The PDK used here is ASAP7 with modified .lib files: the timing, capacitance and power values were changed, while the .lef, .gds and wire RC files are unchanged. All results below are for the modified .lib, and differ from what the original PDK gives.

### config.mk
export PLATFORM = asap7
export DESIGN_NAME = mem_port_arbiter
export DESIGN_NICKNAME = d
export VERILOG_FILES = /design/src/rtl/riscv_pkg.sv /design/src/rtl/mem_arb_starve_ctr.sv /design/src/rtl/mem_port_arbiter.sv
export SDC_FILE = /design/constraint.sdc
export NUM_CORES = 1
export LEC_CHECK = 0
export ABC_AREA = 0
export BC_NLDM_LIB_FILES = /design/modified/asap7sc7p5t_AO_RVT_FF_nldm_211120.lib /design/modified/asap7sc7p5t_INVBUF_RVT_FF_nldm_220122.lib /design/modified/asap7sc7p5t_OA_RVT_FF_nldm_211120.lib /design/modified/asap7sc7p5t_SIMPLE_RVT_FF_nldm_211120.lib /design/modified/asap7sc7p5t_SEQ_RVT_FF_nldm_220123.lib
export BUFFER_PORTS_ARGS = -buffer_cell BUFx2_ASAP7_75t_R
export CORE_AREA = 1.2 1.2 9.3 9.5
export CORNER = BC
export CTS_CLUSTER_SIZE = 10
export DETAILED_ROUTE_END_ITERATION = 10
export DIE_AREA = 0 0 10.5 10.7
export GPL_ROUTABILITY_DRIVEN = 0
export GPL_TIMING_DRIVEN = 0
export PLACE_DENSITY = 0.92
export SYNTH_ARGS = -nofsm -noshare
export SYNTH_HDL_FRONTEND = slang
export SYNTH_HIERARCHICAL = 1
export SYNTH_MINIMUM_KEEP_SIZE = 0
export SYNTH_SLANG_ARGS = --single-unit
export TNS_END_PERCENT = 1
### constraint.sdc
# times in ps, capacitances in fF
create_clock -name clk -period 270 [get_ports clk]
set_input_delay 13.5 -clock clk [delete_from_list [all_inputs] [get_ports clk]]
set_output_delay 13.5 -clock clk [all_outputs]
set_load 0.5 [all_outputs]
### src/rtl/riscv_pkg.sv
// -----------------------------------------------------------------------------
// riscv_pkg
//   Shared core definitions: datapath width, canonical NOP encoding and the
//   types used by the unified-memory port arbiter (mem_port_arbiter).
//   No ports; import with `import riscv_pkg::*;`.
// -----------------------------------------------------------------------------
package riscv_pkg;

   localparam int XLEN = 32;

   // addi x0, x0, 0
   localparam logic [XLEN-1:0] NOP_INSTR = 32'h0000_0013;

   // Who owns the memory response that arrives next cycle.
   typedef enum logic [1:0] {
      OWN_NONE = 2'd0,
      OWN_I    = 2'd1,
      OWN_D    = 2'd2
   } arb_owner_e;

   localparam int ARB_STARVE_LIMIT_DEFAULT = 4;

endpackage

### src/rtl/mem_arb_starve_ctr.sv
// -----------------------------------------------------------------------------
// mem_arb_starve_ctr
//   Saturating count of consecutive cycles a waiting fetch has lost
//   arbitration. hit is high once the count has reached LIMIT.
//   Ports:
//     clk    in   clock
//     reset  in   synchronous active-high reset (count -> 0)
//     inc    in   fetch waited and lost this cycle
//     clr    in   fetch granted or not requesting (count -> 0, wins over inc)
//     hit    out  count == LIMIT
//   Parameter LIMIT: 1..15.
// -----------------------------------------------------------------------------
module mem_arb_starve_ctr #(
   parameter int LIMIT = 4
) (
   input  logic clk,
   input  logic reset,
   input  logic inc,
   input  logic clr,
   output logic hit
);

   localparam logic [3:0] LIMIT_W = 4'(LIMIT);

   logic [3:0] cnt_d;
   logic [3:0] cnt_q;

   function automatic logic [3:0] sat_inc(input logic [3:0] cnt);
      return (cnt >= LIMIT_W) ? LIMIT_W : cnt + 4'd1;
   endfunction

   always_comb begin
      cnt_d = cnt_q;
      if (clr) begin
         cnt_d = '0;
      end else if (inc) begin
         cnt_d = sat_inc(cnt_q);
      end
   end

   always_ff @(posedge clk) begin
      if (reset) begin
         cnt_q <= '0;
      end else begin
         cnt_q <= cnt_d;
      end
   end

   assign hit = (cnt_q == LIMIT_W);

endmodule

### src/rtl/mem_port_arbiter.sv
// -----------------------------------------------------------------------------
// mem_port_arbiter
//   Shares one single-ported, synchronous-read memory between the instruction
//   fetch port (I) and the LSU data port (D). One grant per cycle, D wins by
//   default; response pulses one cycle after the grant. Out-of-range requests
//   take their slot but skip the memory and return an error response.
//
//   Build option: define MEM_ARB_STARVE_GUARD_EN to add the starvation guard
//   (a fetch that has lost STARVE_LIMIT consecutive cycles beats D). Without
//   it, D has strict priority.
//
//   Ports:
//     clk, reset                         clock, synchronous active-high reset
//     i_req_valid/addr, i_req_ready      fetch request handshake
//     i_flush                            cancel outstanding fetch, block I grant
//     i_rsp_valid/rdata/err              fetch response pulse
//     d_req_valid/we/addr/wdata/be,
//     d_req_ready                        data request handshake
//     d_rsp_valid/rdata/err              data response pulse (reads and writes)
//     mem_req/we/addr/wdata/be           memory strobe, combinational in grant cycle
//     mem_rdata                          memory read data, one cycle after mem_req
// -----------------------------------------------------------------------------
module mem_port_arbiter
   import riscv_pkg::*;
#(
   parameter int MEM_BYTES    = 16384,
   parameter int STARVE_LIMIT = ARB_STARVE_LIMIT_DEFAULT
) (
   input  logic            clk,
   input  logic            reset,
   input  logic            i_req_valid,
   input  logic [XLEN-1:0] i_req_addr,
   output logic            i_req_ready,
   input  logic            i_flush,
   output logic            i_rsp_valid,
   output logic [XLEN-1:0] i_rsp_rdata,
   output logic            i_rsp_err,
   input  logic            d_req_valid,
   input  logic            d_req_we,
   input  logic [XLEN-1:0] d_req_addr,
   input  logic [XLEN-1:0] d_req_wdata,
   input  logic [3:0]      d_req_be,
   output logic            d_req_ready,
   output logic            d_rsp_valid,
   output logic [XLEN-1:0] d_rsp_rdata,
   output logic            d_rsp_err,
   output logic            mem_req,
   output logic            mem_we,
   output logic [XLEN-1:0] mem_addr,
   output logic [XLEN-1:0] mem_wdata,
   output logic [3:0]      mem_be,
   input  logic [XLEN-1:0] mem_rdata
);

   localparam logic [XLEN-1:0] I_LIMIT = XLEN'(MEM_BYTES);
   localparam logic [XLEN-1:0] D_LIMIT = XLEN'(MEM_BYTES - 4);

   logic       starve_hit;
   logic       i_win;
   logic       d_win;
   logic       i_in_rng;
   logic       d_in_rng;

   arb_owner_e owner_d, owner_q;
   logic       err_d, err_q;
   logic       wr_d, wr_q;

`ifdef MEM_ARB_STARVE_GUARD_EN
   mem_arb_starve_ctr #(
      .LIMIT (STARVE_LIMIT)
   ) u_starve_ctr (
      .clk   (clk),
      .reset (reset),
      .inc   (i_req_valid && !i_req_ready && !i_flush),
      .clr   (i_win || !i_req_valid),
      .hit   (starve_hit)
   );
`else
   // Legal limits are 1..15, so this is constant 0: strict D priority.
   assign starve_hit = (STARVE_LIMIT == 0);
`endif

   // ---- Stage 0: arbitration, range check, memory drive ----
   always_comb begin
      i_in_rng  = (i_req_addr < I_LIMIT);
      d_in_rng  = (d_req_addr <= D_LIMIT);
      i_win     = !reset && i_req_valid && !i_flush && (!d_req_valid || starve_hit);
      d_win     = !reset && d_req_valid && !i_win;

      i_req_ready = i_win;
      d_req_ready = d_win;

      mem_req   = 1'b0;
      mem_we    = 1'b0;
      mem_addr  = '0;
      mem_wdata = '0;
      mem_be    = 4'b0000;
      if (i_win && i_in_rng) begin
         mem_req  = 1'b1;
         mem_addr = {i_req_addr[XLEN-1:2], 2'b00};
      end else if (d_win && d_in_rng) begin
         mem_req   = 1'b1;
         mem_we    = d_req_we;
         mem_addr  = d_req_addr;
         mem_wdata = d_req_we ? d_req_wdata : '0;
         mem_be    = d_req_we ? d_req_be : 4'b0000;
      end

      owner_d = OWN_NONE;
      err_d   = 1'b0;
      wr_d    = 1'b0;
      if (i_win) begin
         owner_d = OWN_I;
         err_d   = !i_in_rng;
      end else if (d_win) begin
         owner_d = OWN_D;
         err_d   = !d_in_rng;
         wr_d    = d_req_we;
      end
   end

   always_ff @(posedge clk) begin
      if (reset) begin
         owner_q <= OWN_NONE;
         err_q   <= 1'b0;
         wr_q    <= 1'b0;
      end else begin
         owner_q <= owner_d;
         err_q   <= err_d;
         wr_q    <= wr_d;
      end
   end

   // ---- Stage 1: response steering ----
   always_comb begin
      i_rsp_valid = !reset && (owner_q == OWN_I) && !i_flush;
      i_rsp_err   = i_rsp_valid && err_q;
      i_rsp_rdata = '0;
      if (i_rsp_valid) begin
         i_rsp_rdata = err_q ? NOP_INSTR : mem_rdata;
      end

      d_rsp_valid = !reset && (owner_q == OWN_D);
      d_rsp_err   = d_rsp_valid && err_q;
      d_rsp_rdata = '0;
      if (d_rsp_valid && !err_q && !wr_q) begin
         d_rsp_rdata = mem_rdata;
      end
   end

endmodule

### asap7_excerpts/config.mk
# Some lines of asap7/config.mk
# A value set with ?= is a default, which the design's own settings replace.
export DONT_USE_CELLS          = *x1p*_ASAP7* *xp*_ASAP7*
export DONT_USE_CELLS          += SDF* ICG*
export MIN_ROUTING_LAYER       ?= M2
export MIN_CLK_ROUTING_LAYER   ?= M4
export MAX_ROUTING_LAYER       ?= M7
### asap7_excerpts/tech.lef
# Some lines of asap7/lef/asap7_tech_1x_201209.lef
LAYER M1
  TYPE ROUTING ;
  DIRECTION VERTICAL ;
  PITCH 0.036 ;
  WIDTH 0.018 ;
END M1
LAYER M2
  TYPE ROUTING ;
  DIRECTION HORIZONTAL ;
  WIDTH 0.018 ;
  PITCH 0.045 0.036 ;
END M2
LAYER M3
  TYPE ROUTING ;
  DIRECTION VERTICAL ;
  PITCH 0.036 ;
  WIDTH 0.018 ;
END M3
LAYER M4
  TYPE ROUTING ;
  DIRECTION HORIZONTAL ;
  PITCH 0.048 ;
  WIDTH 0.024 ;
END M4
LAYER M5
  TYPE ROUTING ;
  DIRECTION VERTICAL ;
  PITCH 0.048 ;
  WIDTH 0.024 ;
END M5
LAYER M6
  TYPE ROUTING ;
  DIRECTION HORIZONTAL ;
  PITCH 0.064 ;
  WIDTH 0.032 ;
END M6
LAYER M7
  TYPE ROUTING ;
  DIRECTION VERTICAL ;
  PITCH 0.064 ;
  WIDTH 0.032 ;
  TYPE ROUTING ;
  DIRECTION VERTICAL ;
END M7
# Some lines of asap7/lef/asap7sc7p5t_28_R_1x_220121a.lef
SITE asap7sc7p5t
  CLASS CORE ;
  SIZE 0.054 BY 0.270 ;
END asap7sc7p5t
### asap7_excerpts/setRC.tcl
# Some lines of asap7/setRC.tcl
# kohm/um and fF/um, for estimates until the routed wires are extracted.
set_layer_rc -layer M2 -resistance 4.62311E-02 -capacitance 1.84542E-01
set_layer_rc -layer M3 -resistance 3.63251E-02 -capacitance 1.53955E-01
set_layer_rc -layer M4 -resistance 2.03083E-02 -capacitance 1.89434E-01
set_layer_rc -layer M5 -resistance 1.93005E-02 -capacitance 1.71593E-01
set_layer_rc -layer M6 -resistance 1.18619E-02 -capacitance 1.76146E-01
set_layer_rc -layer M7 -resistance 1.25311E-02 -capacitance 1.47030E-01
set_wire_rc -signal -resistance 3.23151E-02 -capacitance 1.73323E-01
set_wire_rc -clock -resistance 5.13971E-02 -capacitance 1.44549E-01
### asap7_excerpts/modified/cells.lib
/* Modified .lib (not the original ASAP7 values) */
/* An excerpt, not the whole library; the values are the modified ones that the flow read. Cells:
   for some kinds of gate, the type with the most total area after synthesis of run 1. It also
   covers part of the worst setup path after synthesis of run 1. Some of that path's arcs have their
   delay table, with only the index points near the path's slews and loads. The other tables are
   samples, cut to their first index points. Units and nominal conditions, the same in each file,
   are given once. Everything else is left out. */
/* /design/modified/asap7sc7p5t_AO_RVT_FF_nldm_211120.lib (modified) */
library (asap7sc7p5t_AO_RVT_FF_nldm_211120) {
  delay_model : table_lookup;
  capacitive_load_unit (1,ff);
  leakage_power_unit : "1pW";
  time_unit : "1ps";
  voltage_unit : "1V";
  nom_voltage : 0.77;
  lu_table_template (delay_template_7x7_x1) {
    variable_1 : input_net_transition;
    variable_2 : total_output_net_capacitance;
  }
  power_lut_template (power_template_7x7_x1) {
    variable_1 : input_transition_time;
    variable_2 : total_output_net_capacitance;
  }
  cell (AO32x1_ASAP7_75t_R) {
    area : 0.11664;
    leakage_power () {
      value : 107.796;
    }
    pin (Y) {
      direction : output;
      function : "(A1 * A2 * A3) + (B1 * B2)";
      max_capacitance : 46.08;
      timing () {
        related_pin : "A1";
        timing_sense : positive_unate;
        timing_type : combinational;
        cell_rise (delay_template_7x7_x1) {
          index_1 ("5, 10, 20");
          index_2 ("0.72, 1.44");
          values ( \
            "16.6211, 19.2736", \
            "17.9632, 20.6099", \
            "20.6614, 23.3035" \
          );
        }
      }
      internal_power () {
        related_pin : "B2";
        when : "(!A1 * !A2 * !A3 * B1)";
        rise_power (power_template_7x7_x1) {
          index_1 ("5, 10, 20");
          index_2 ("0.72, 1.44, 2.88");
          values ( \
            "0.108005, 0.111935, 0.116393", \
            "0.104932, 0.108586, 0.113011", \
            "0.101926, 0.103258, 0.108288" \
          );
        }
      }
    }
    pin (A1) {
      direction : input;
      capacitance : 0.489221;
      rise_capacitance : 0.484909;
      fall_capacitance : 0.489221;
    }
    pin (A2) {
      direction : input;
      capacitance : 0.413369;
      rise_capacitance : 0.413369;
      fall_capacitance : 0.410421;
    }
    pin (A3) {
      direction : input;
      capacitance : 0.455354;
      rise_capacitance : 0.455354;
      fall_capacitance : 0.452172;
    }
    pin (B1) {
      direction : input;
      capacitance : 0.4276;
      rise_capacitance : 0.42694;
      fall_capacitance : 0.4276;
    }
    pin (B2) {
      direction : input;
      capacitance : 0.389918;
      rise_capacitance : 0.389918;
      fall_capacitance : 0.3854;
    }
  }
}
/* /design/modified/asap7sc7p5t_INVBUF_RVT_FF_nldm_220122.lib (modified) */
library (asap7sc7p5t_INVBUF_RVT_FF_nldm_211120) {
  lu_table_template (delay_template_7x7_x1) {
    variable_1 : input_net_transition;
    variable_2 : total_output_net_capacitance;
  }
  power_lut_template (power_template_7x7_x1) {
    variable_1 : input_transition_time;
    variable_2 : total_output_net_capacitance;
  }
  cell (BUFx2_ASAP7_75t_R) {
    area : 0.0729;
    leakage_power () {
      value : 103.505;
    }
    pin (Y) {
      direction : output;
      function : "A";
      max_capacitance : 92.16;
      timing () {
        related_pin : "A";
        timing_sense : positive_unate;
        timing_type : combinational;
        cell_fall (delay_template_7x7_x1) {
          index_1 ("5, 10, 20");
          index_2 ("5.76, 11.52, 23.04");
          values ( \
            "12.2352, 16.6087, 25.0877", \
            "13.2497, 17.6219, 26.1102", \
            "15.226, 19.5716, 28.0553" \
          );
        }
      }
      internal_power () {
        related_pin : "A";
        rise_power (power_template_7x7_x1) {
          index_1 ("5, 10, 20");
          index_2 ("1.44, 2.88, 5.76");
          values ( \
            "0.200523, 0.209674, 0.219387", \
            "0.194521, 0.202489, 0.211735", \
            "0.189425, 0.194992, 0.199945" \
          );
        }
      }
    }
    pin (A) {
      direction : input;
      capacitance : 0.490486;
      rise_capacitance : 0.490486;
      fall_capacitance : 0.4902;
    }
  }
  cell (INVx1_ASAP7_75t_R) {
    area : 0.04374;
    leakage_power () {
      value : 45.9888;
    }
    pin (Y) {
      direction : output;
      function : "!A";
      max_capacitance : 46.08;
      timing () {
        related_pin : "A";
        timing_sense : negative_unate;
        timing_type : combinational;
        cell_rise (delay_template_7x7_x1) {
          index_1 ("5, 10");
          index_2 ("0.72, 1.44, 2.88");
          values ( \
            "4.99362, 6.89237, 10.6104", \
            "6.41468, 8.50924, 12.2106" \
          );
        }
      }
    }
    pin (A) {
      direction : input;
      capacitance : 0.622182;
      rise_capacitance : 0.622147;
      fall_capacitance : 0.622182;
    }
  }
}
/* /design/modified/asap7sc7p5t_OA_RVT_FF_nldm_211120.lib (modified) */
library (asap7sc7p5t_OA_RVT_FF_nldm_211120) {
  lu_table_template (delay_template_7x7_x1) {
    variable_1 : input_net_transition;
    variable_2 : total_output_net_capacitance;
  }
  cell (OA21x2_ASAP7_75t_R) {
    area : 0.10206;
    leakage_power () {
      value : 172.854;
    }
    pin (Y) {
      direction : output;
      function : "(A1 * B) + (A2 * B)";
      max_capacitance : 92.16;
      timing () {
        related_pin : "A1";
        timing_sense : positive_unate;
        timing_type : combinational;
        cell_rise (delay_template_7x7_x1) {
          index_1 ("5, 10, 20");
          index_2 ("1.44, 2.88");
          values ( \
            "10.8883, 12.65", \
            "11.9057, 13.6678", \
            "13.8563, 15.6003" \
          );
        }
      }
    }
    pin (A1) {
      direction : input;
      capacitance : 0.537971;
      rise_capacitance : 0.530804;
      fall_capacitance : 0.537971;
    }
    pin (A2) {
      direction : input;
      capacitance : 0.564186;
      rise_capacitance : 0.564186;
      fall_capacitance : 0.564126;
    }
    pin (B) {
      direction : input;
      capacitance : 0.553599;
      rise_capacitance : 0.553599;
      fall_capacitance : 0.547449;
    }
  }
}
/* /design/modified/asap7sc7p5t_SIMPLE_RVT_FF_nldm_211120.lib (modified) */
library (asap7sc7p5t_SIMPLE_RVT_FF_nldm_250407) {
  lu_table_template (delay_template_7x7) {
    variable_1 : input_net_transition;
    variable_2 : total_output_net_capacitance;
  }
  power_lut_template (power_template_7x7) {
    variable_1 : input_transition_time;
    variable_2 : total_output_net_capacitance;
  }
  cell (AND4x1_ASAP7_75t_R) {
    area : 0.10206;
    cell_leakage_power : 76.0613;
    leakage_power () {
      value : 76.0613;
    }
    pin (Y) {
      direction : output;
      function : "(A * B * C * D)";
      max_capacitance : 46.08;
      timing () {
        related_pin : "B";
        timing_sense : positive_unate;
        timing_type : combinational;
        cell_fall (delay_template_7x7) {
          index_1 ("5, 10, 20, 40");
          index_2 ("0.72, 1.44");
          values ( \
            "9.01, 10.5896", \
            "10.3827, 11.9645", \
            "12.6146, 14.2386", \
            "15.6277, 17.3072" \
          );
        }
      }
      internal_power () {
        related_pin : "D";
        rise_power (power_template_7x7) {
          index_1 ("5, 10");
          index_2 ("0.72, 1.44");
          values ( \
            "0.283125, 0.288488", \
            "0.275848, 0.281109" \
          );
        }
      }
    }
    pin (A) {
      direction : input;
      capacitance : 0.861443;
      rise_capacitance : 0.859868;
      fall_capacitance : 0.861443;
    }
    pin (B) {
      direction : input;
      capacitance : 0.804155;
      rise_capacitance : 0.804155;
      fall_capacitance : 0.790344;
    }
    pin (C) {
      direction : input;
      capacitance : 0.801865;
      rise_capacitance : 0.801865;
      fall_capacitance : 0.786828;
    }
    pin (D) {
      direction : input;
      capacitance : 0.825373;
      rise_capacitance : 0.825373;
      fall_capacitance : 0.809381;
    }
  }
  cell (NAND2x1_ASAP7_75t_R) {
    area : 0.08748;
    cell_leakage_power : 96.3901;
    leakage_power () {
      value : 96.3901;
    }
    pin (Y) {
      direction : output;
      function : "(!A) + (!B)";
      max_capacitance : 46.08;
      timing () {
        related_pin : "A";
        timing_sense : negative_unate;
        timing_type : combinational;
        cell_rise (delay_template_7x7) {
          index_1 ("5, 10");
          index_2 ("0.72, 1.44");
          values ( \
            "7.52229, 9.46448", \
            "9.11216, 11.066" \
          );
        }
      }
    }
    pin (A) {
      direction : input;
      capacitance : 0.960292;
      rise_capacitance : 0.960292;
      fall_capacitance : 0.930326;
    }
    pin (B) {
      direction : input;
      capacitance : 0.961689;
      rise_capacitance : 0.960257;
      fall_capacitance : 0.961689;
    }
  }
  cell (NOR2x1_ASAP7_75t_R) {
    area : 0.08748;
    cell_leakage_power : 53.6713;
    leakage_power () {
      value : 53.6713;
    }
    pin (Y) {
      direction : output;
      function : "(!A * !B)";
      max_capacitance : 46.08;
      timing () {
        related_pin : "A";
        timing_sense : negative_unate;
        timing_type : combinational;
        cell_rise (delay_template_7x7) {
          index_1 ("5, 10");
          index_2 ("0.72, 1.44, 2.88");
          values ( \
            "6.0407, 7.72253, 11.012", \
            "7.12574, 8.86125, 12.1671" \
          );
        }
      }
    }
    pin (A) {
      direction : input;
      capacitance : 1.20928;
      rise_capacitance : 1.16855;
      fall_capacitance : 1.20928;
    }
    pin (B) {
      direction : input;
      capacitance : 1.22565;
      rise_capacitance : 1.22565;
      fall_capacitance : 1.22348;
    }
  }
  cell (OR3x1_ASAP7_75t_R) {
    area : 0.08748;
    pin (Y) {
      direction : output;
      function : "(A) + (B) + (C)";
      max_capacitance : 46.08;
      timing () {
        related_pin : "C";
        timing_sense : positive_unate;
        timing_type : combinational;
        cell_fall (delay_template_7x7) {
          index_1 ("5, 10, 20");
          index_2 ("1.44, 2.88");
          values ( \
            "14.2817, 17.0077", \
            "14.8471, 17.5724", \
            "15.9293, 18.6558" \
          );
        }
      }
    }
    pin (A) {
      direction : input;
      capacitance : 0.705991;
      rise_capacitance : 0.705991;
      fall_capacitance : 0.704664;
    }
    pin (B) {
      direction : input;
      capacitance : 0.662242;
      rise_capacitance : 0.649577;
      fall_capacitance : 0.662242;
    }
    pin (C) {
      direction : input;
      capacitance : 0.697969;
      rise_capacitance : 0.683816;
      fall_capacitance : 0.697969;
    }
  }
  cell (OR4x1_ASAP7_75t_R) {
    area : 0.10206;
    cell_leakage_power : 77.1678;
    leakage_power () {
      value : 77.1678;
    }
    pin (Y) {
      direction : output;
      function : "(A) + (B) + (C) + (D)";
      max_capacitance : 46.08;
      timing () {
        related_pin : "D";
        timing_sense : positive_unate;
        timing_type : combinational;
        cell_fall (delay_template_7x7) {
          index_1 ("5, 10");
          index_2 ("0.72, 1.44");
          values ( \
            "16.3055, 18.1473", \
            "16.8143, 18.6547" \
          );
        }
      }
    }
    pin (A) {
      direction : input;
      capacitance : 0.709484;
      rise_capacitance : 0.709484;
      fall_capacitance : 0.70781;
    }
    pin (B) {
      direction : input;
      capacitance : 0.662737;
      rise_capacitance : 0.650316;
      fall_capacitance : 0.662737;
    }
    pin (C) {
      direction : input;
      capacitance : 0.661321;
      rise_capacitance : 0.647639;
      fall_capacitance : 0.661321;
    }
    pin (D) {
      direction : input;
      capacitance : 0.680878;
      rise_capacitance : 0.666004;
      fall_capacitance : 0.680878;
    }
  }
  cell (OR5x1_ASAP7_75t_R) {
    area : 0.11664;
    pin (Y) {
      direction : output;
      function : "(A) + (B) + (C) + (D) + (E)";
      max_capacitance : 46.08;
      timing () {
        related_pin : "E";
        timing_sense : positive_unate;
        timing_type : combinational;
        cell_fall (delay_template_7x7) {
          index_1 ("5, 10");
          index_2 ("2.88, 5.76");
          values ( \
            "25.4944, 30.935", \
            "26.0311, 31.4676" \
          );
        }
      }
    }
    pin (A) {
      direction : input;
      capacitance : 0.612727;
      rise_capacitance : 0.612727;
      fall_capacitance : 0.610671;
    }
    pin (B) {
      direction : input;
      capacitance : 0.564276;
      rise_capacitance : 0.551971;
      fall_capacitance : 0.564276;
    }
    pin (C) {
      direction : input;
      capacitance : 0.562112;
      rise_capacitance : 0.549209;
      fall_capacitance : 0.562112;
    }
    pin (D) {
      direction : input;
      capacitance : 0.56255;
      rise_capacitance : 0.548645;
      fall_capacitance : 0.56255;
    }
    pin (E) {
      direction : input;
      capacitance : 0.606581;
      rise_capacitance : 0.59179;
      fall_capacitance : 0.606581;
    }
  }
  cell (TIELOx1_ASAP7_75t_R) {
    area : 0.04374;
    cell_leakage_power : 1.35167;
    leakage_power () {
      value : 1.35167;
    }
    pin (L) {
      direction : output;
      function : "0";
    }
  }
}
/* /design/modified/asap7sc7p5t_SEQ_RVT_FF_nldm_220123.lib (modified) */
library (asap7sc7p5t_SEQ_RVT_FF_nldm_220123) {
  lu_table_template (delay_template_7x7) {
    variable_1 : input_net_transition;
    variable_2 : total_output_net_capacitance;
  }
  cell (DFFHQNx1_ASAP7_75t_R) {
    area : 0.2916;
    leakage_power () {
      value : 250.159;
    }
    pin (QN) {
      direction : output;
      function : "IQN";
      max_capacitance : 46.08;
      timing () {
        related_pin : "CLK";
        timing_sense : non_unate;
        timing_type : rising_edge;
        cell_rise (delay_template_7x7) {
          index_1 ("5, 10, 20");
          index_2 ("0.72, 1.44, 2.88");
          values ( \
            "27.3415, 30.0398, 34.4516", \
            "28.6155, 31.2816, 35.6985", \
            "30.6923, 33.3923, 37.8033" \
          );
        }
      }
    }
    pin (CLK) {
      direction : input;
      capacitance : 0.589871;
      rise_capacitance : 0.584717;
      fall_capacitance : 0.589871;
    }
    pin (D) {
      direction : input;
      capacitance : 0.702125;
      rise_capacitance : 0.702125;
      fall_capacitance : 0.699759;
    }
    ff (IQN,IQNN) {
      clocked_on : "CLK";
      next_state : "!D";
    }
  }
}
(results with the modified .lib)
# Cells and area after synthesis of run 1, for the excerpt's cell types
# cell count area_um2
set synth_cells_by_type {}
lappend synth_cells_by_type {AND4x1 40 4.082}
lappend synth_cells_by_type {BUFx2 46 3.353}
lappend synth_cells_by_type {AO32x1 12 1.400}
lappend synth_cells_by_type {DFFHQNx1 4 1.166}
lappend synth_cells_by_type {OR4x1 9 0.919}
lappend synth_cells_by_type {INVx1 8 0.350}
lappend synth_cells_by_type {OA21x2 3 0.306}
lappend synth_cells_by_type {NOR2x1 3 0.262}
lappend synth_cells_by_type {OR3x1 3 0.262}
lappend synth_cells_by_type {NAND2x1 2 0.175}
lappend synth_cells_by_type {OR5x1 1 0.117}
lappend synth_cells_by_type {TIELOx1 1 0.044}
lappend synth_cells_by_type {{other types (9)} 89 8.034}
lappend synth_cells_by_type {total 221 20.470}

# Cell delays on the worst setup path before layout of run 1
# Ideal clock, no wire load.
dict set report synth_path_start {
  kind {input to output}
  port_arrival_ps 13.5
}
# cell pins edge_in_out in_slew_ps load_cap_fF arc_delay_ps
set synth_arcs {}
lappend synth_arcs {OR4x1 D->Y fall->fall 0.0 0.61 15.5}
lappend synth_arcs {OR5x1 E->Y fall->fall 6.0 3.14 26.1}
lappend synth_arcs {OR3x1 C->Y fall->fall 15.3 1.47 15.5}
lappend synth_arcs {BUFx2 A->Y fall->fall 7.9 7.60 14.2}
lappend synth_arcs {BUFx2 A->Y fall->fall 13.7 7.90 15.6}
lappend synth_arcs {AND4x1 B->Y fall->fall 14.2 0.50 10.8}
dict set report synth_capture {
  arrival_ps 111.2
  t_required_ps 256.5
  path_slack_ps 145.3
}

(results with the modified .lib)
==> out/results.txt, run 1 <==
Startpoint of the worst hold path: i_flush. Using the TritonRoute via totals, the vias-per-cell ratio works out to 6.15. Static timing analysis puts the maximum clock frequency at 6700 MHz. For the number of ports placed on the die boundary, the log shows 278. Site row count: 30. The run gives 1130 um as the final routed wirelength across all metal layers.

Worst slew margin relative to its limit: 87.9%. The kind of critical path was primary input to output pin. VDD sags by at most 0.00123 V.

The tools report the via count of the first global-routing pass as 3425. The signal on the critical path passes through BUFx2, OR4x1, OR5x1, OR3x1, BUFx2, BUFx2, AND4x1, BUFx2. Counting tap cells, the placed design contains a total of 554 instances.

For the worst setup path, the data required time is 257 ps. The area of the mapped netlist came out at 20.5 um2. The share of the yosys chip area belonging to registers was 5.70%. The number of buffers and inverters on the critical path is 4. After detailed routing, the number of remaining DRC violations is 0. Once detail routing completed, the nets flagged for antenna violations numbered 0. The tools report the startpoint of the most critical setup path as i_req_addr[14]. Category of the worst setup path launch point: a primary input. The tools report the total non-filler cell area in the finished layout as 41.8 um2. The classification of the worst-slack hold path is primary input to flop. The largest individual stage delay along the critical path comes from the cell OR5x1_ASAP7_75t_R. Gates resized during post-CTS repair numbered 0. Summed over all layers, the global routing overflow is 0. The internal portion of the total power is 0.0801 mW. The area growth from synthesis to layout is 104%. The number of search-and-repair iterations in the first detailed-routing pass is 4, and the power share of the combinational group is 67.8%. The analysis attributes to cell leakage a power of 35.2 nW. The longest clock path from root to sink contains 2 buffers.

In this run the power density over the cells is 3110 nW/um2. Summed over all failing endpoints, the final setup total negative slack is 0 ps. The flow ran to the end, and the final reports show no timing, DRC or antenna violations. The smallest clock period supported by the final layout is computed as 149 ps.

TritonCTS built the clock tree. 0 antenna diodes ended up in the layout. Dividing the synthesized area by the synthesized cell count gives 0.0926 um2. The tools report the count of vias placed by the detailed router as 3426. The maximum cell stage delay along the critical path was 27 ps; the net switching power was 0.0500 mW. Global routing used 11.4% of the available tracks. Fraction of the cycle the final worst path needs: 55.3%. The max-cap check violation count was 0; the full die area was 112 um2. The number of setup buffers added after CTS is 0.

Clock network fraction of design power: 16.7%. In the layout the commonest cells are BUFx2_ASAP7_75t_R, AND3x1_ASAP7_75t_R, AND4x1_ASAP7_75t_R. In this run, distinct cell masters in the synthesized netlist total 21. The pin slew with the least headroom to its limit works out to 38.8 ps. The tools report the max-slew violation count as 0. After clock tree synthesis, the clock-pin slew on the worst setup and hold paths is 4 ps. Dividing the detail-routed wire length by the instance count gives 2.02 um. The first global-routing pass estimated 1660 um of wire. For this block, the initial DRC count from the detailed router was 40.

Of all nets on the critical path, the largest fanout is 10. The tools report the number of endpoints with negative hold slack in the final report as 0. On the critical path the largest part of the delay comes from simple AND/OR/NAND/NOR gates.

The core region area is 65.2 um2. Setup violations remaining at the end of the flow were counted as 0. The part of the power in registers was 15.5%; the final instance count without filler cells was 557. The total number of nets in the final design came out at 637. Setup repair after global routing left no endpoint under its margin.

The tools report the capturing element type of the critical path as an output pin. The tree built by TritonCTS fans out to 4 sinks. The chip height came out at 10.7 um. Leaving out fill and tap cells, the most frequent cell in the layout is BUFx2_ASAP7_75t_R. The pin count of the biggest net entering global routing came out at 11.

The Yosys step of the flow raised 32 warnings. The total clock buffers created by CTS was 3. Buffers placed on the I/O ports in this run total 256. The share of post-route cells with drive strength above 1 was 69.4%; the depth of the CTS H-tree was 1.

Counting stages on the worst path, the most repeated cell is BUFx2_ASAP7_75t_R. Synthesis handed over a netlist of 221 instances. The cell sitting at the root of the clock tree is a BUFx2_ASAP7_75t_R. Net switching is 38.4% of the power. Once placement finished, the instance area stood at 41.6 um2. STA puts the critical path data arrival time at 136 ps. The width of the die is 10.5 um, and the register bit total from synthesis is 4. The wire-length estimate of the detail-placed layout is 1040 um.

The initial utilization of the core area, before any placement, comes to 31.4%. The hold buffer count at cts came out at 0.
-- power groups by stage --
stage                     Clock [mW]  Combinational, mW  Sequential (mW)
after floorplan                    0             0.0317           0.0203
after CTS                     0.0219             0.0875           0.0201
after detailed placement           0             0.0874           0.0203
final                         0.0218             0.0882           0.0201
after global routing          0.0230             0.0921           0.0202
after global placement             0             0.0862           0.0203
-- synthesized netlist by cell type --
cell	number	share of area (%)
AO32x1_ASAP7_75t_R	12	6.8
INVx2_ASAP7_75t_R	1	0.28
INVx1_ASAP7_75t_R	8	1.7
AO21x1_ASAP7_75t_R	1	0.43
AND3x1_ASAP7_75t_R	46	20
NOR3x1_ASAP7_75t_R	1	0.78
NOR2x1_ASAP7_75t_R	3	1.3
AND5x1_ASAP7_75t_R	1	0.57
TIELOx1_ASAP7_75t_R	1	0.21
AOI211x1_ASAP7_75t_R	1	0.85
OA21x2_ASAP7_75t_R	3	1.5
OR4x1_ASAP7_75t_R	9	4.5
OA211x2_ASAP7_75t_R	1	0.57
NAND2x1_ASAP7_75t_R	2	0.85
AND2x2_ASAP7_75t_R	35	15
AND4x1_ASAP7_75t_R	40	20
OAI21x1_ASAP7_75t_R	2	1.1
DFFHQNx1_ASAP7_75t_R	4	5.7
OR5x1_ASAP7_75t_R	1	0.57
OR3x1_ASAP7_75t_R	3	1.3
BUFx2_ASAP7_75t_R	46	16
-- final timing paths --
path / end / depth (start not counted)
max: mem_wdata[20] / 8
min: owner_q[0] / 3
-- per-stage QoR --
| stage | worst slack [ps] | hold slack (ps) | utilization (%) | total power [mW] |
|---|---|---|---|---|
| 2_1_floorplan | 145 | 19.9 | - | 0.0520 |
| 3_3_place_gp | 122 | 29.4 | 63.9 | 0.107 |
| 3_5_place_dp | 122 | 29.8 | 63.9 | 0.108 |
| 4_1_cts | 120 | 13.7 | 64.2 | 0.130 |
| 5_1_grt | 116 | 15.1 | 64.2 | 0.135 |
| 6_report | 121 | 13.5 | 64.2 | 0.130 |
-- cell families after synthesis --
family	count (synthesis)	synth area share, %
AO/OA/AOI/OAI	20	11.3
buffers and inverters	55	18.4
flip-flops	4	5.70
other	1	0.214
AND/OR/NAND/NOR	141	64.4
-- routing by layer --
metal / vias up / track usage, % / routed length [um]
M5: 0 / 5.35 / 109
M4: 108 / 10.4 / 258
M7: - / 0 / 0
M2: 1590 / 18.9 / 305
M6: 0 / 0 / 0
M3: 387 / 21.6 / 454
M1: 1341 / - / -
-- final cells by class --
type                    instances  area (um2)
repair buffers                256        18.7
clock buffers                   3       0.219
fillers                       384        23.3
inverters                       9       0.408
multi-input cells             161        15.5
well taps                      60        1.75
plain buffers                  46        3.35
flip-flops and latches          4        1.17
tie cells                      18       0.787
-- state kept, by name, summed over array words and instances (netlist names) --
name	count
owner_q	2
wr_q	1
err_q	1
No activity file was read; power rests on OpenSTA's default activity.
==> inputs of run 2 (changes only) <==
ABC_AREA = 1   (was 0)
CORE_AREA = 1.2 1.2 10.3 10.5   (was 1.2 1.2 9.3 9.5)
DIE_AREA = 0 0 11.5 11.7   (was 0 0 10.5 10.7)
PLACE_DENSITY = 0.86   (was 0.92)
clock period = 150 ps   (was 270 ps; I/O delays follow)
(results with the modified .lib)
==> run 2 against run 1 <==
Against the previous run:
- combinational power grew 100%
- sequential share of layout area shrank 0.43 points
- core utilization shrank 2.7 points
- hold slack lost 9.6 ps
- die area grew 20%
- final cell count grew 20%
- via count grew 6.0%
- flip-flop and latch count is the same
- synthesized area grew 36%
- highest routed layer unchanged
==> out/results.txt, run 2 <==
The flow ran to the end, and the final reports show no timing, DRC or antenna violations. Of all cell types, the one taking the most synthesized area is OR4x1_ASAP7_75t_R. The share of post-route cells with drive strength above 1 is 61.6% (-7.8 points), and the shortest period the worst path allows is 139 ps. Initial core utilization: 34.6% (+3.2 points). The run gives 132 ps (-4 ps) as the endpoint arrival time on the critical path. The global-route congestion overflow total was 0 (unchanged).

The filler cell count is 467 (+22%), and the power density normalized to cell area is 5170 nW/um2 (+66%). Number of endpoints with negative hold slack in the final report: 0 (unchanged). The count of vias placed by the detailed router was 3631 (+6.0%). The total number of nets in the final design was 744 (+17%); the maximum vdd drop was 0.00164 V (+34%). Ranked by flip-flop count, first place goes to owner_q.

By instance count, the leading cell after synthesis is INVx1_ASAP7_75t_R. The clock transition time at the flip-flop clock pins of the worst setup and hold paths was 5 ps (about the same). The layout overhead on the synthesized area was 77.7%; the register bit total from synthesis was 4 (unchanged). The average routed wire per standard cell is 1.76 um (-13%), and the chip height is 11.7 um (+9.3%). Flip-flop count of the largest register after layout: 2 (unchanged). For the max-cap check violation count, the log shows 0 (unchanged). The final routed wirelength across all metal layers is 1180 um (+4.7%), and the width of the die is 11.5 um (+9.5%). The largest registers in the layout are owner_q x2, err_q x1, wr_q x1. The run gives 0 (unchanged) as the final setup violation count. By count the netlist is led by INVx1_ASAP7_75t_R, OR4x1_ASAP7_75t_R, AND2x2_ASAP7_75t_R. In the synthesized netlist the dominant register cell turns out to be DFFHQNx1_ASAP7_75t_R. The run gives 25 (+19%) as the distinct cell type count after synthesis. The synthesis warning total was 32 (unchanged); the via count of the first global-routing pass was 3694 (+7.9%). The tools report the remaining design rule violation count as 0 (unchanged). The core region area is 80.4 um2 (+23%).

The tools report the half-perimeter wire length after placement as 1100 um (+6.2%). Setup repair after global routing left no endpoint under its margin. The aggregate negative setup slack was 0 ps (unchanged); the antenna diode instance count was 0 (unchanged). Pin slew with the least headroom to its limit: 30.6 ps (-8.17 ps). Leaving out fill and tap cells, the most frequent cells in the layout are BUFx2_ASAP7_75t_R, INVx1_ASAP7_75t_R, OR4x1_ASAP7_75t_R. The final critical path takes up 92.9% of the cycle. The total global routing track utilization is 10.2% (-1.2 points). The classification of the worst-slack hold path was primary input to flop.

The run gives 0 (unchanged) as the count of buffers added by post-CTS timing repair for setup. The fraction of the core area covered by cells at the end of the flow is 61.5% (-2.7 points). The worst slew margin relative to its limit is 90.4% (+2.6 points), and the area of the mapped netlist is 27.8 um2 (+36%). The number of ports placed on the die boundary was 278 (unchanged). The tools report the max-slew violation count as 0 (unchanged). The final instance count without filler cells was 670 (+20%). The logs give 3 (unchanged) for the total clock buffers created by CTS and 3 (-1) for the number of search-and-repair iterations in the first detailed-routing pass. For the post-route antenna net violation count, the log shows 0 (unchanged). The tools report the library cell used as clock root buffer as BUFx2_ASAP7_75t_R. The clock sink total was 4 (unchanged).

The full die area is 135 um2 (+20%). The share of flip-flops with an asynchronous set or reset was 0% (unchanged); the worst-path maximum fanout was 10 (unchanged). For the instance count after placement with tap cells included, the log shows 667 (+20%). Ranked by total cell area, the synthesized netlist is headed by OR4x1_ASAP7_75t_R, AND2x2_ASAP7_75t_R, NAND2x1_ASAP7_75t_R.

TritonCTS built the clock tree. The run gives 2 (unchanged) as the clock tree buffer depth. The global-route wire length before repair came out at 1800 um (+8.8%). The tools report the hold buffer count at cts as 0 (unchanged).

The quantity of gates resized following cts came out at 0 (unchanged). Leaving out fill and tap cells, the most frequent cell in the layout is BUFx2_ASAP7_75t_R. The post-synthesis cell count came out at 327 (+48%). The category of the worst setup path launch point is a flop. The logs give 26 (-35%) for the number of violations reported at the end of detailed-routing iteration 0 and 143 ps (-114 ps) for the required arrival time at the worst endpoint.

The per-cell via count in the routed design was 5.42 (-12%). The share of the yosys chip area belonging to registers came out at 4.19% (-1.5 points). Depth of the CTS H-tree: 1 (unchanged). For the achievable frequency, the log shows 7180 MHz. The worst setup path is of the flop to output pin kind. Leakage power figure: 43.8 nW (+24%).

The pin count of the biggest net entering global routing was 11 (unchanged). The port buffer count is 257 (+0.39%). The area share of the largest cell type after synthesis was 14.7% (-5.3 points); the site row count was 33 (+10%). The post-synthesis area per instance is 0.0851 um2 (-8.2%).

STA classifies the critical path endpoint as an output pin.
[run 2: changes by cell type in the layout (fill, tap and decap cells not counted), sizes merged, moves of 5 or more]
cell   delta
AND2      +5
NAND2    +37
AO32     -12
AND4     -40
NOR2     +17
AND3     -14
OAI21    +12
OR4      +31
INV      +74
[run 2: through the flow]
| stage | cell area (um2) | hold slack (ps) | setup slack (ps) | total power [mW] |
|---|---|---|---|---|
| floorplan | 28.6 | 9.39 | 42.8 | 0.111 |
| global placement | 49.2 | 19.8 | 26.7 | 0.213 |
| detailed placement | 49.2 | 19.9 | 27.0 | 0.216 |
| CTS | 49.4 | 3.81 | 10.8 | 0.255 |
| global route | 49.4 | 3.89 | 7.03 | 0.267 |
| finish | 49.4 | 3.90 | 10.7 | 0.256 |
[run 2: worst paths after layout]
kind	from	endpoint	slack, ps	cells after the start
max	owner_q[1]	i_rsp_rdata[26]	11	6
min	d_req_valid	owner_q[1]	4	2
[run 2: cells by family after synthesis]
logic type	count (synthesis)	share of synthesized area (%)
compound gates	17	6.81
buf+inv	125	27.5
flops	4	4.19
other cells	1	0.157
simple gates	180	61.3
[run 2: layout make-up]
class	count	area (um2)	area share, %
Timing Repair Buffer	257	18.7	37.9
Tap cell	66	1.92	3.89
Clock buffer	3	0.219	0.442
Tie cell	18	0.787	1.59
Sequential cell	4	1.17	2.36
Buffer	42	3.72	7.52
Inverter	83	3.94	7.96
Multi-Input combinational cell	197	19.0	38.3
[run 2: where the power goes]
group	switching [mW]	total [mW]	leakage, nW	internal (mW)
logic	0.0849	0.180	42.6	0.0954
registers	0.000644	0.0355	1.07	0.0349
clock network	0.0162	0.0398	0.155	0.0236
[run 2: routing by layer]
| layer | global-route usage, % | wire length, um | vias to the layer above |
|---|---|---|---|
| M6 | 0 | 0 | 0 |
| M3 | 18.9 | 469 | 343 |
| M1 | - | - | 1525 |
| M4 | 8.72 | 249 | 96 |
| M7 | 0 | 0 | - |
| M5 | 4.79 | 100 | 0 |
| M2 | 18.2 | 361 | 1667 |
[run 2: critical path: stages (launching register included)]
cell	delay, ps
DFFHQNx1_ASAP7_75t_R	27
INVx1_ASAP7_75t_R	9
OR4x1_ASAP7_75t_R	18
INVx1_ASAP7_75t_R	15
BUFx2_ASAP7_75t_R	18
AND3x1_ASAP7_75t_R	18
BUFx2_ASAP7_75t_R	9
